==> config.mk <==
export PLATFORM = asap7
export DESIGN_NAME = display_scan
export DESIGN_NICKNAME = d
export VERILOG_FILES = /design/src/rtl/display_pkg.sv /design/src/rtl/counterParametric.sv /design/src/rtl/display_scan.sv
export SDC_FILE = /design/constraint.sdc
export NUM_CORES = 1
export LEC_CHECK = 0
export ABC_AREA = 0
export BUFFER_PORTS_ARGS = -buffer_cell BUFx2_ASAP7_75t_R
export CAP_MARGIN = 5
export CORE_MARGIN = 0.75
export CORE_UTILIZATION = 35
export CORNER = BC
export CTS_BUF_LIST = BUFx8_ASAP7_75t_R
export CTS_CLUSTER_DIAMETER = 50
export DETAILED_ROUTE_END_ITERATION = 6
export PLACE_DENSITY = 0.65
export SYNTH_ARGS = -nofsm -noshare
export SYNTH_HDL_FRONTEND = slang
export SYNTH_HIERARCHICAL = 1
export SYNTH_MINIMUM_KEEP_SIZE = 0
export SYNTH_SLANG_ARGS = --single-unit
==> constraint.sdc <==
# times in ps, capacitances in fF
create_clock -name clk -period 450 [get_ports clk]
set_clock_uncertainty 5 [all_clocks]
set_input_delay 22.5 -clock clk [delete_from_list [all_inputs] [get_ports clk]]
set_output_delay 22.5 -clock clk [all_outputs]
set_load 0.5 [all_outputs]
==> src/rtl/display_pkg.sv <==
// Shared constants for the multiplexed hex display scanner: defaults,
// digit count, display configuration record and the hex glyph table.
package display_pkg;

    localparam int DIGIT_TICKS_DEF = 64;
    localparam int DEAD_TICKS_DEF  = 2;
    localparam int NUM_DIGITS      = 4;

    // Glyphs for 0..F, active-high gfedcba; digit n occupies bits [7n+6:7n].
    localparam logic [16*7-1:0] GLYPH_ROM = {
        7'h71, 7'h79, 7'h5E, 7'h39, 7'h7C, 7'h77, 7'h6F, 7'h7F,
        7'h07, 7'h7D, 7'h6D, 7'h66, 7'h4F, 7'h5B, 7'h06, 7'h3F
    };

    typedef struct packed {
        logic [15:0] value;
        logic [3:0]  mask;
        logic        lz;
    } disp_cfg_t;

    function automatic logic [6:0] hex_glyph(input logic [3:0] nib);
        return GLYPH_ROM[int'(nib)*7 +: 7];
    endfunction

endpackage

==> src/rtl/counterParametric.sv <==
// Free-running up counter that wraps to zero after reaching COUNT.
module counterParametric #(
    parameter int COUNT = 7,
    parameter int WIDTH = 3
) (
    input  logic             clk,
    input  logic             rst,
    output logic [WIDTH-1:0] count
);

    always_ff @(posedge clk or posedge rst) begin
        if (rst)
            count <= '0;
        else if (count == WIDTH'(COUNT))
            count <= '0;
        else
            count <= count + 1'b1;
    end

endmodule

==> src/rtl/display_scan.sv <==
// Four-digit multiplexed hex display scanner with frame-synchronous
// double-buffered loads, per-digit blanking and leading-zero suppression.
module display_scan
    import display_pkg::*;
#(
    parameter int DIGIT_TICKS = DIGIT_TICKS_DEF,
    parameter int DEAD_TICKS  = DEAD_TICKS_DEF
) (
    input  logic        clk,
    input  logic        rst,
    input  logic        load,
    input  logic [15:0] value,
    input  logic [3:0]  blankMask,
    input  logic        lzEn,
    output logic [3:0]  digitSel,
    output logic [6:0]  segments,
    output logic        pending,
    output logic        frameStart
);

    localparam int TW = $clog2(DIGIT_TICKS);
    localparam int DW = $clog2(NUM_DIGITS);

    logic [TW-1:0]         t;
    logic [DW-1:0]         d;
    logic                  wrap;
    logic                  boundary;
    logic                  lit;
    logic [NUM_DIGITS-1:0] dark;
    disp_cfg_t             act;
    disp_cfg_t             pend;
    disp_cfg_t             incoming;

    counterParametric #(
        .COUNT (DIGIT_TICKS - 1),
        .WIDTH (TW)
    ) slot_cnt (
        .clk   (clk),
        .rst   (rst),
        .count (t)
    );

    assign wrap     = (t == TW'(DIGIT_TICKS - 1));
    assign boundary = wrap && (d == DW'(NUM_DIGITS - 1));
    assign incoming = '{value: value, mask: blankMask, lz: lzEn};

    always_ff @(posedge clk or posedge rst) begin
        if (rst)
            d <= '0;
        else if (wrap)
            d <= d + 1'b1;
    end

    // A load landing on the boundary bypasses the pending buffer and wins
    // over any older pending value, so the next frame shows the newest data.
    always_ff @(posedge clk or posedge rst) begin
        if (rst) begin
            act     <= '{value: '0, mask: '1, lz: 1'b0};
            pend    <= '{value: '0, mask: '1, lz: 1'b0};
            pending <= 1'b0;
        end else if (boundary) begin
            if (load)
                act <= incoming;
            else if (pending)
                act <= pend;
            pending <= 1'b0;
        end else if (load) begin
            pend    <= incoming;
            pending <= 1'b1;
        end
    end

    always_comb begin
        dark = '0;
        for (int unsigned k = 0; k < NUM_DIGITS; k++) begin
            dark[k] = act.mask[k];
            if (act.lz && (k != 0) && ((act.value >> (4 * k)) == '0))
                dark[k] = 1'b1;
        end
    end

    assign lit = (t >= TW'(DEAD_TICKS)) && !dark[d];

    always_ff @(posedge clk or posedge rst) begin
        if (rst) begin
            digitSel   <= '0;
            segments   <= '0;
            frameStart <= 1'b0;
        end else begin
            digitSel   <= lit ? (4'b0001 << d) : 4'b0000;
            segments   <= lit ? hex_glyph(act.value[{d, 2'b00} +: 4]) : 7'b0000000;
            frameStart <= boundary;
        end
    end

endmodule

Word level (Yosys, flattened, before mapping)
Index checks and enable logic that the tools add are counted.
{ "op_classes": {"n_mul": 1, "n_bitwise": 1, "reduce_logical": 13, "mux": 12, "order_cmp": 2, "shift": 3, "addsub": 2, "n_eq_ne": 2} }
{ "op_table": {"columns": ["operator", "count"], "rows": [
  ["112-bit by 8-bit variable part select with 7-bit output (first input constant)", 1],
  ["16-bit logical NOT", 3],
  ["21-bit two-way mux", 2],
  ["16-bit by 5-bit variable part select with 4-bit output", 1],
  ["4-bit by 3-bit multiplier with 7-bit output (second input constant)", 1],
  ["7-bit two-way mux", 1],
  ["6-bit by 1-bit adder with 6-bit output (second input constant)", 1],
  ["6-bit equality test (second input constant)", 1],
  ["6-bit by 2-bit greater-or-equal comparator with 1-bit output (second input constant)", 1],
  ["1-bit two-way mux", 6],
  ["6-bit two-way mux", 1],
  ["1-bit logical AND", 5],
  ["4-bit two-way mux", 1],
  ["2-bit AND reduction", 2],
  ["2-bit nonzero test", 2],
  ["1-bit by 2-bit << shifter with 4-bit output (first input constant)", 1],
  ["2-bit by 3-bit less-than comparator with 1-bit output (second input constant)", 1],
  ["2-bit by 1-bit adder with 2-bit output (second input constant)", 1],
  ["1-bit binary-select mux with 2-bit select", 1],
  ["2-bit equality test (second input constant)", 1],
  ["1-bit logical NOT", 1],
  ["1-bit NOT", 1]
]} }
{ "totals": {"input_bits": 24, "output_inout_bits": 13, "regBits": 63} }

Depth between registers and ports, before layout
Gate-level depths: netlist of the first run.
{ "depth": {"ltp_word": 8, "ltp_mapped": 9, "depth_no_buf": 6} }

Modules after synthesis
The synthesis of the first run kept the hierarchy.
{ "by_module_without_submodules": {"columns": ["mod", "seq_area_each_um2", "area_each_um2", "cells_per_inst", "instances"], "rows": [
  ["display_scan", 21.608, 46.364, 314, 1],
  ["counterParametric", 2.274, 3.835, 23, 1]
]} }

Worst setup path after synthesis of the first run
OpenSTA, ideal clock, no wires.
{ "synth_timing": {"kind": "register to register", "start": "register slot_cnt.count[2]", "end": "register pend[17] (netlist bit)", "arrival_time_ps": 193.5, "stages_incl_launch_ff": 9, "setup_time_ps": 14.7, "setup_slack_ps": 236.9, "synth_period_minus_slack_ps": 213.1, "path_cell_list": "DFFASRHQNx1 > INVx1 > AND4x1 > AND4x1 > BUFx3 > OR2x2 > BUFx3 > BUFx3 > OA21x2"} }
{ "synth_between": {"elab_chain_len": 4} }
{ "synth_lines": {"columns": ["item", "line", "text"], "rows": [
  ["from (decl)", "counterParametric.sv:8", "output logic [WIDTH-1:0] count"],
  ["from (signal assigned)", "counterParametric.sv:17", "count <= count + 1'b1;"],
  ["6-bit equality test", "display_scan.sv:43", "assign wrap = (t == TW'(DIGIT_TICKS - 1));"],
  ["1-bit logical AND", "display_scan.sv:44", "assign boundary = wrap && (d == DW'(NUM_DIGITS - 1));"],
  ["named net boundary", "display_scan.sv:27", "logic boundary;"],
  ["1-bit NOT (no source line)", null, null],
  ["2-bit AND reduction (no source line)", null, null],
  ["to (signal assigned)", "display_scan.sv:59", "pend <= '{value: '0, mask: '1, lz: 1'b0};"],
  ["to (signal assigned)", "display_scan.sv:68", "pend <= incoming;"],
  ["to (decl)", "display_scan.sv:31", "disp_cfg_t pend;"]
]} }
The timed path passes the listed nets, and every way through them passes these cells.
A chain may end at the register's enable or synchronous reset.

Worst setup path in the final report of the first run
{ "layout_timing": {"start": "register d[0]", "end": "register pend[15] (netlist bit)"} }
{ "layout_between": {"elab_chain_len": 4} }
{ "layout_lines": {"columns": ["item", "line", "text"], "rows": [
  ["from (decl)", "display_scan.sv:25", "logic [DW-1:0] d;"],
  ["from (signal assigned)", "display_scan.sv:51", "d <= d + 1'b1;"],
  ["2-bit equality test", "display_scan.sv:44", null],
  ["1-bit logical AND", "display_scan.sv:44", null],
  ["1-bit NOT (no source line)", null, null],
  ["2-bit AND reduction (no source line)", null, null]
]} }
No other way between the ends.

==> qor.csv, run 1 <==
metric,value,unit
Post-CTS Repair Setup Buffers,0,
post-route ant nets,0,
main area contributors after synthesis,"DFFASRHQNx1 (48%), NAND2x1 (9.1%), OA21x2 (8.9%)",
"CTS clk-pin slew, worst paths",12,ps
die width,13.48,um
Sum Neg Setup Slack,0,ps
final hold viol count,0,
Initial Util,35.41,%
Hold WC Path Type,input port to flip-flop,
number of CTS-inserted buffers,9,
final wirelength,788,um
syn_area_per_cell,0.1490,um2
Peak VDD IR,1.847,mV
fill count,714,
Pleak,0.03086,uW
max_slew headroom,35.96,%
n_diodes,0,
Crit path arrival time,298,ps
row count,44,
DIE HEIGHT,13.48,um
final cycle utilization of the critical path,61.66,%
worst skew pair latency,40,ps
Die ar.,181.6,um2
"Remaining Overflow, GRT",0,
status,completed,
Max-Cap Viols,0,
final count of pins violating max slew,0,
Root Driver,BUFx8,
I/O Pins,37,
Iter 0 DRT Violations,54,
final setup fails,0,
vias in the first global route,3093,
first-pass GRT wire length,1.357,mm
share of cells above drive strength 1,33.70,%
Setup Crit Path Kind,flip-flop to flip-flop,
CTS Hold Bufs,23,
clk buf depth,2,
DR vias/cell,5.860,
Synth top area share,47.57,%
Power per Cell Area,7070,mW/mm2
WP data required,471,ps
Setup crit end kind,flip-flop,
fin nets,473,
synthesized flop and latch total,63,
CORE AREA,141.8,um2
Slew @ Worst Pin,204.9,ps
Placer Congestion,0.5359,
Routed M4 length,55,um
CTS tree,built,
M2 Routed Length,339,um
clk sinks,63,
post-CTS sizing,0,
largest net degree at the start of global routing,58,
register area share after synthesis,47.57,%
fmax,3.604,GHz
number of port buffers,36,
drc violations,0,
dpl hpwl,560.9,um
startpoint class of the critical path,flip-flop,
Final min period,277.5,ps
DR pass1 iterations,3,
final core utilization,42.20,%
total track usage,5.772,%
via count,3176,
post-synth design cell area,50.20,um2
DR WL M3,376,um
"commonest cells after routing, fill and taps aside","DFFASRHQNx1 (63), TIEHIx1 (63), BUFx2 (59), NAND2x1 (52), OA21x2 (44)",
Unique masters post-synth,33,
DP Cell Count,503,
worst-path fanout max,42,
H-Tree Depth,3,
Mapped Cells,337,
Yosys warning count,33,
top cell type by total area after synthesis,DFFASRHQNx1,
RSZ-0062 raised after global routing,no,
"Cell Count, Final, Fillers Out",542,
Area Growth Syn to Fin,19.20,%
routed len/inst,1.454,um
==> metrics by stage <==
stage	hold WS [ps]	cell area (um2)	total power, uW	setup slack (ps)
after floorplan	15.12	52.87	215.3	236.9
after global placement	28.93	55.86	222.3	187.4
after detailed placement	28.83	55.86	222.8	184.0
after CTS	2.774	59.84	426.0	180.3
after global routing	2.197	59.84	436.2	169.0
final	3.774	59.84	423.0	172.5
==> report_power, final <==
| group | internal (uW) | switching [uW] | leakage, uW |
|---|---|---|---|
| Clock | 116 | 83.8 | 0.00194 |
| Combinational | 23.6 | 24.2 | 0.0214 |
| Sequential | 170 | 5.73 | 0.00753 |
==> Yosys cell counts, drive strengths merged <==
library cell  count
DFFASRHQN        63
NAND2            52
OA21             44
INV              32
NOR2             27
AO21             25
BUF              20
AND2              9
AND4              9
OA211             9
OR4               8
OR3               5
XNOR2             5
AO211             4
AOI211            4
AOI21             4
AND3              3
OR2               3
AO221             2
OAI21             2
OR5               2
TIEHI             2
AOI22             1
MAJ               1
XOR2              1
==> worst max-delay path, cell delays in order, from the launching register on <==
cell and delay, ps:
DFFASRHQNx1 87, NOR2x2 20, AND4x1 25, OR2x2 55
NAND2x1 25, OA21x2 19
==> logic make-up (layout without fill, tap and decap cells) <==
family / Yosys count / count (layout) / synth area share, %
adders and majority gates: 1 / 1 / 0.2614
other: 2 / 63 / 0.1743
buffers and inverters: 52 / 108 / 7.406
AOI/OAI and AO/OA: 95 / 95 / 20.91
and+or+nand+nor: 118 / 118 / 21.67
DFF: 63 / 63 / 47.57
xor gates and xnor gates: 6 / 6 / 2.004
==> worst paths after layout <==
kind	end	slack [ps]	cells past startpoint	startpoint
setup / recovery	pend[15]	173	5	d[0]
hold / removal	pend[7]	4	3	value[2]
setup reg to reg	pend[15]	173	5	d[0]
hold reg to reg	pending	36	1	pending
max in group asynchronous	act[4]	323	3	rst
min in group asynchronous	slot_cnt/count[3]	9	4	rst
==> registers in the layout, indices dropped and copies added, names as in the netlist <==
name / count
frameStart: 1
digitSel: 4
act: 21
d: 2
segments: 7
pend: 21
pending: 1
slot_cnt/count: 6
==> area by class of cell <==
type | instances | area, um2 | share of cell area [%]
tie cells | 63 | 2.756 | 4.605
well taps | 88 | 2.566 | 4.289
clock inverters | 5 | 0.3791 | 0.6335
flip-flops and latches | 63 | 23.88 | 39.91
repair buffers | 60 | 4.389 | 7.334
inverters | 32 | 1.429 | 2.388
multi-input cells | 220 | 22.51 | 37.62
clock buffers | 11 | 1.925 | 3.216
==> per-layer routing <==
metal | vias to the layer above | track usage (%) | part of all wire, %
M1 | 1282 | - | -
M2 | 1750 | 13.79 | 43
M3 | 126 | 10.74 | 48
M4 | 18 | 1.974 | 7.0
M5 | 0 | 1.905 | 2.2
M6 | 0 | 0 | 0
M7 | - | 0 | 0
Power figures use the tool's default switching activity.
==> run 2, diff against run 1 <==
--- a/config.mk
+++ b/config.mk
@@ -5,7 +5,7 @@
 export SDC_FILE = /design/constraint.sdc
 export NUM_CORES = 1
 export LEC_CHECK = 0
-export ABC_AREA = 0
+export ABC_AREA = 1
 export BUFFER_PORTS_ARGS = -buffer_cell BUFx2_ASAP7_75t_R
 export CAP_MARGIN = 5
 export CORE_MARGIN = 0.75
==> constraint.sdc (replaced) <==
# times in ps, capacitances in fF
create_clock -name clk -period 280 [get_ports clk]
set_clock_uncertainty 5 [all_clocks]
set_input_delay 14 -clock clk [delete_from_list [all_inputs] [get_ports clk]]
set_output_delay 14 -clock clk [all_outputs]
set_load 0.5 [all_outputs]
==> run 2 against run 1 <==
Compared with the run above: clock-buffer cell count down 1; synthesized cell count up 14%; critical path depth up 3; worst setup slack worse by 130 ps; sequential power up 41%; cell count up 15%; synthesized area up 8.5%; hold slack worse by 2.6 ps; clock power up 58%; sequential share of layout area down 4.2 points; routed wire length up 4.2%; maximum frequency up 17%.
==> qor.csv, run 2 <==
metric,value,unit,change
"Remaining Overflow, GRT",0,,unchanged
area share of fa/ha/maj cells after synthesis,0,%,-0.26 points
worst skew pair latency,40,ps,about the same
I/O Pins,37,,unchanged
Yosys warning count,33,,unchanged
Simple-Gate Fraction of Synth Area,26.55,%,+4.9 points
fmax,4.204,GHz,+17%
clk sinks,63,,unchanged
Setup Crit Path Kind,flip-flop to flip-flop,,
Sum Neg Setup Slack,0,ps,unchanged
share of cells above drive strength 1,27.99,%,-5.7 points
final cycle utilization of the critical path,84.95,%,+23 points
final hold viol count,0,,unchanged
final setup fails,0,,unchanged
WP data required,301,ps,-169 ps
drc violations,0,,unchanged
DIE HEIGHT,13.98,um,+3.7%
clk buf depth,2,,unchanged
Area Growth Syn to Fin,22.62,%,
"most common cell after layout, fill and taps aside",NOR2x1,,
Post-synth ARST share,100.0,%,unchanged
DR pass1 iterations,2,,-1
via count,3354,,+5.6%
"commonest cells after routing, fill and taps aside","NOR2x1 (83), BUFx2 (81), DFFASRHQNx1 (63), TIEHIx1 (63), INVx1 (48)",,
Hold WC Path Type,input port to flip-flop,,
dpl hpwl,625.2,um,+11%
tightest hold margin,1.200,ps,-2.574 ps
register area share after synthesis,43.84,%,-3.7 points
Placer Congestion,0.5217,,-2.6%
ys flop type,DFFASRHQNx1,,
Iter 0 DRT Violations,82,,+52%
Crit path arrival time,259,ps,-39 ps
status,completed,,
synthesized flop and latch total,63,,unchanged
Peak VDD IR,3.329,mV,+80%
vias in the first global route,3258,,+5.3%
max_slew headroom,53.97,%,+18 points
syn_area_per_cell,0.1422,um2,-4.5%
DR vias/cell,5.358,,-8.6%
largest family of logic cells by synthesized area,simple AND/OR/NAND/NOR gates,,
final count of pins violating max slew,0,,unchanged
top cell type by total area after synthesis,DFFASRHQNx1,,
first-pass GRT wire length,1.454,mm,+7.1%
die width,13.98,um,+3.7%
"CTS clk-pin slew, worst paths",11,ps,about the same
worst-path fanout max,20,,-52%
global route hottest layer,M2,,
CTS tree,built,,
Power per Cell Area,9681,mW/mm2,+37%
startpoint class of the critical path,flip-flop,,
Post-CTS Repair Setup Buffers,0,,unchanged
Compound-Gate Fraction of Synth Area,18.95,%,-2.0 points
Mapped Cells,383,,+14%
post-route ant nets,0,,unchanged
Slew @ Worst Pin,147.3,ps,-57.62 ps
XOR/XNOR share of the synthesized area,1.526,%,-0.48 points
number of port buffers,36,,unchanged
cells on worst reg2reg path,8,,+3
Die ar.,195.3,um2,+7.5%
H-Tree Depth,3,,unchanged
M2 Usage GRT,13.87,%,+0.072 points
Root Driver,BUFx8,,
Max-Cap Viols,0,,unchanged
Synth top area share,43.84,%,-3.7 points
row count,45,,+2.3%
routed len/inst,1.312,um,-9.8%
main area contributors after synthesis,"DFFASRHQNx1 (44%), NOR2x1 (13%), AOI21x1 (8.1%)",,
fin nets,555,,+17%
Commonest cells post-synth,"NOR2x1 (83), DFFASRHQNx1 (63), INVx1 (49)",,
number of CTS-inserted buffers,9,,unchanged
largest net degree at the start of global routing,43,,-26%
Unique masters post-synth,30,,-9.1%
global routing usage on M3,10.51,%,-0.23 points
hold depth,4,,+1
total track usage,5.764,%,-0.0081 points
post-synth design cell area,54.47,um2,+8.5%
CORE AREA,150.9,um2,+6.4%
Initial Util,36.10,%,+0.69 points
n_diodes,0,,unchanged
RSZ-0062 raised after global routing,no,,
final wirelength,821,um,+4.2%
"count leader, synth",NOR2x1,,
Final min period,237.8,ps,-39.63 ps
Setup crit end kind,flip-flop,,
Pleak,0.03436,uW,+11%
M4 GRT Util,2.399,%,+0.42 points
Top Registers,"act: 21 flops, pend: 21 flops, segments: 7 flops",,
## run 2: changes by cell type in the layout (fill, tap and decap cells not counted), moves of 20 or more
cell     delta
NAND2x1    -31
BUFx2      +22
AO21x1     +20
OA21x2     -42
NOR2x1     +57
AOI21x1    +34
## run 2: what timing repair did
action                    CTS  global route
hold buffers               45             0
gates resized for setup     0             0
hold endpoints to repair   48             0
## run 2: kinds of logic after synthesis
kind of cell,after synthesis
buffers and inverters,71
XOR/XNOR,5
flip-flops,63
AO/OA/AOI/OAI,100
AND/OR/NAND/NOR,142
other,2
## run 2: through the flow
stage / instances / area [um2] / total power (uW) / worst slack (ps) / util (%)
2_1_floorplan: 444 / 57.14 / 307.5 / 72.42 / -
3_3_place_gp: 565 / 61.24 / 322.6 / 51.06 / 40.58
3_5_place_dp: 565 / 61.24 / 323.0 / 47.21 / 40.58
4_1_cts: 626 / 66.79 / 654.2 / 43.87 / 44.26
5_1_grt: 626 / 66.79 / 671.5 / 35.28 / 44.26
6_report: 626 / 66.79 / 646.6 / 42.15 / 44.26
## run 2: routing by layer
layer  share of wire [%]  routed length (um)  vias to the layer above
M2                    44                 362                     1812
M6                     0                   0                        0
M1                     -                   -                     1419
M5                   1.8                  15                        0
M3                    48                 397                      106
M7                     0                   0                        -
M4                   5.5                  45                       17
## run 2: worst paths after layout
check,slack [ps],end,start
max,42,act[6],slot_cnt/count[3]
min,1,pending,load
max reg2reg,42,act[6],slot_cnt/count[3]
min reg2reg,37,slot_cnt/count[5],slot_cnt/count[5]
max in group asynchronous,191,pend[15],rst
min in group asynchronous,6,slot_cnt/count[5],rst
## run 2: power by group
part           internal (uW)  switching (uW)
logic                   38.0            44.3
registers                242            7.41
clock network            174             141
total                    454             193
## run 2: final cells by class
type	count	area, um2
fill	766	84.11
clock inverter	6	0.5249
clock buffer	10	1.750
tie	63	2.756
timing repair buffer	92	7.042
tap	90	2.624
inverter	55	2.595
sequential	63	23.88
multi-input combinational	247	25.62
## run 2: worst max-delay path, stage by stage, from the launching register on
cell and delay, ps:
DFFASRHQNx1 55, INVx1 19, AND4x1 29, NAND2x2 13
NOR2x2 15, AND2x4 30, BUFx6f 28, NOR2x2 10
AOI21x1 10
==> run 3, diff against run 2 <==
--- a/config.mk
+++ b/config.mk
@@ -14,7 +14,7 @@
 export CTS_BUF_LIST = BUFx8_ASAP7_75t_R
 export CTS_CLUSTER_DIAMETER = 50
 export DETAILED_ROUTE_END_ITERATION = 6
-export PLACE_DENSITY = 0.65
+export PLACE_DENSITY = 0.66
 export SYNTH_ARGS = -nofsm -noshare
 export SYNTH_HDL_FRONTEND = slang
 export SYNTH_HIERARCHICAL = 1
==> constraint.sdc (replaced) <==
# times in ps, capacitances in fF
create_clock -name clk -period 200 [get_ports clk]
set_clock_uncertainty 5 [all_clocks]
set_input_delay 10 -clock clk [delete_from_list [all_inputs] [get_ports clk]]
set_output_delay 10 -clock clk [all_outputs]
set_load 0.5 [all_outputs]
==> run 3 against run 2 <==
Compared with the run above: global-route usage is 0.29 points higher; sequential power is 40% higher; cell count is 3.4% higher; combinational power is 42% higher; register-to-register slack worse by 36 ps.
==> qor.csv, run 3 (same netlist as run 2, synthesis figures left out) <==
metric,value,unit,change
final core utilization,45.87,%,+1.6 points
Placer Congestion,0.5453,,+4.5%
DR pass1 iterations,4,,+2
Iter 0 DRT Violations,61,,-26%
M2 Routed Length,382,um,+5.5%
clk sinks,63,,unchanged
Setup crit end kind,flip-flop,,
cells on worst reg2reg path,8,,unchanged
Max-Cap Viols,0,,unchanged
CTS tree,built,,
final setup fails,0,,unchanged
Routed M4 length,48,um,+6.7%
largest net degree at the start of global routing,43,,unchanged
hold depth,5,,+1
fmax,5.159,GHz,+23%
worst-path fanout max,10,,-50%
total track usage,6.052,%,+0.29 points
Area Growth Syn to Fin,27.09,%,
CP max stage delay,45,ps,-10 ps
final wirelength,871,um,+6.1%
routed len/inst,1.346,um,+2.6%
Slew @ Worst Pin,89.19,ps,-58.12 ps
I/O Pins,37,,unchanged
fin nets,577,,+4.0%
drc violations,0,,unchanged
DR WL M3,419,um,+5.5%
slowest cell on the critical path,DFFASRHQNx1,,
final cycle utilization of the critical path,96.92,%,+12 points
"CTS clk-pin slew, worst paths",11,ps,about the same
Crit path arrival time,215,ps,-44 ps
vias in the first global route,3437,,+5.5%
DP Cell Count,579,,+2.5%
dpl hpwl,655,um,+4.8%
critical-path cell list,INVx2 -> AND4x1 -> NAND2x2 -> NOR2x2 -> AND2x4 -> BUFx6f -> NOR2x1 -> AOI21x1,,
"commonest cells after routing, fill and taps aside","BUFx2 (83), NOR2x1 (80), DFFASRHQNx1 (63), TIEHIx1 (63), INVx1 (48)",,
via count,3468,,+3.4%
number of CTS-inserted buffers,9,,unchanged
RSZ-0062 raised after global routing,yes,,
Setup Crit Path Kind,flip-flop to flip-flop,,
DIE HEIGHT,13.98,um,unchanged
final instance area,69.23,um2,+3.6%
final hold viol count,0,,unchanged
WP data required,221,ps,-80 ps
Hold WC Path Type,input port to flip-flop,,
Final min period,193.8,ps,-44.01 ps
share of cells above drive strength 1,31.42,%,+3.4 points
first-pass GRT wire length,1.523,mm,+4.7%
"Power, Total",877.1,uW,+36%
n_diodes,0,,unchanged
H-Tree Depth,3,,unchanged
status,completed,,
Power per Cell Area,12670,mW/mm2,+31%
DP Area,63.04,um2,+3.0%
CORE AREA,150.9,um2,unchanged
"most common cell after layout, fill and taps aside",BUFx2,,
"Cell Count, Final, Fillers Out",647,,+3.4%
Top Registers,"act: 21 flops, pend: 21 flops, segments: 7 flops",,
"Remaining Overflow, GRT",0,,unchanged
worst skew pair latency,40,ps,about the same
max_slew headroom,72.13,%,+18 points
Initial Util,36.10,%,unchanged
post-route ant nets,0,,unchanged
startpoint class of the critical path,flip-flop,,
row count,45,,unchanged
die width,13.98,um,unchanged
final count of pins violating max slew,0,,unchanged
number of port buffers,36,,unchanged
tightest hold margin,1.493,ps,+0.2924 ps
Root Driver,BUFx8,,
DR vias/cell,5.360,,about the same
Die ar.,195.3,um2,unchanged
Peak VDD IR,3.741,mV,+12%
Pleak,0.03817,uW,+11%
clk buf depth,2,,unchanged
## run 3: power breakdown
group	internal, uW	total (uW)	switching, uW	leakage, uW
clock network	234	411	177	0.00170
logic	54.8	117	62.3	0.0295
registers	339	349	10.5	0.00696
## run 3: critical path: cells and delay by family (launching register included)
family	cells	cell delay, ps
and+or+nand+nor	5	86
buffers and inverters	2	31
AOI/OAI and AO/OA	1	10
DFF	1	45
## run 3: per-layer routing
metal / vias up / part of all wire (%) / global-route usage, %
M3: 96 / 48 / 11.49
M6: 0 / 0 / 0
M7: - / 0 / 0
M2: 1886 / 44 / 13.83
M1: 1462 / - / -
M4: 24 / 5.5 / 2.338
M5: 0 / 2.3 / 1.995
## run 3: metrics by stage
stage               worst slack (ps)  TNS [ps]
floorplan                     -5.832    -103.0
global placement               7.030         0
detailed placement             4.738         0
CTS                            3.801         0
global route                 -0.1792   -0.1792
finish                         6.167         0
## run 3: what timing repair did
item / in CTS / in global routing
setup buffers: 0 / 5
hold buffers: 46 / 1
resized for setup: 0 / 7
hold endpoints to repair: 59 / 1
endpoints found under the setup margin: 0 / 24
## run 3: area by class of cell
type                       instances  area [um2]
fill                             772       81.68
clock buffer                      10       1.750
tap                               90       2.624
multi-input combinational        247       25.85
sequential                        63       23.88
tie                               63       2.756
timing repair buffer             114       9.404
clock inverter                     5      0.3062
inverter                          55       2.654
## run 3: path summary, 6_finish.rpt
path	startpoint	endpoint	slack, ps
min reg2reg	slot_cnt/count[5]	slot_cnt/count[5]	37
max in group asynchronous	rst	pend[2]	125
max	slot_cnt/count[3]	act[19]	6
max reg2reg	slot_cnt/count[3]	act[19]	6
min	value[2]	act[7]	1
min in group asynchronous	rst	act[4]	5
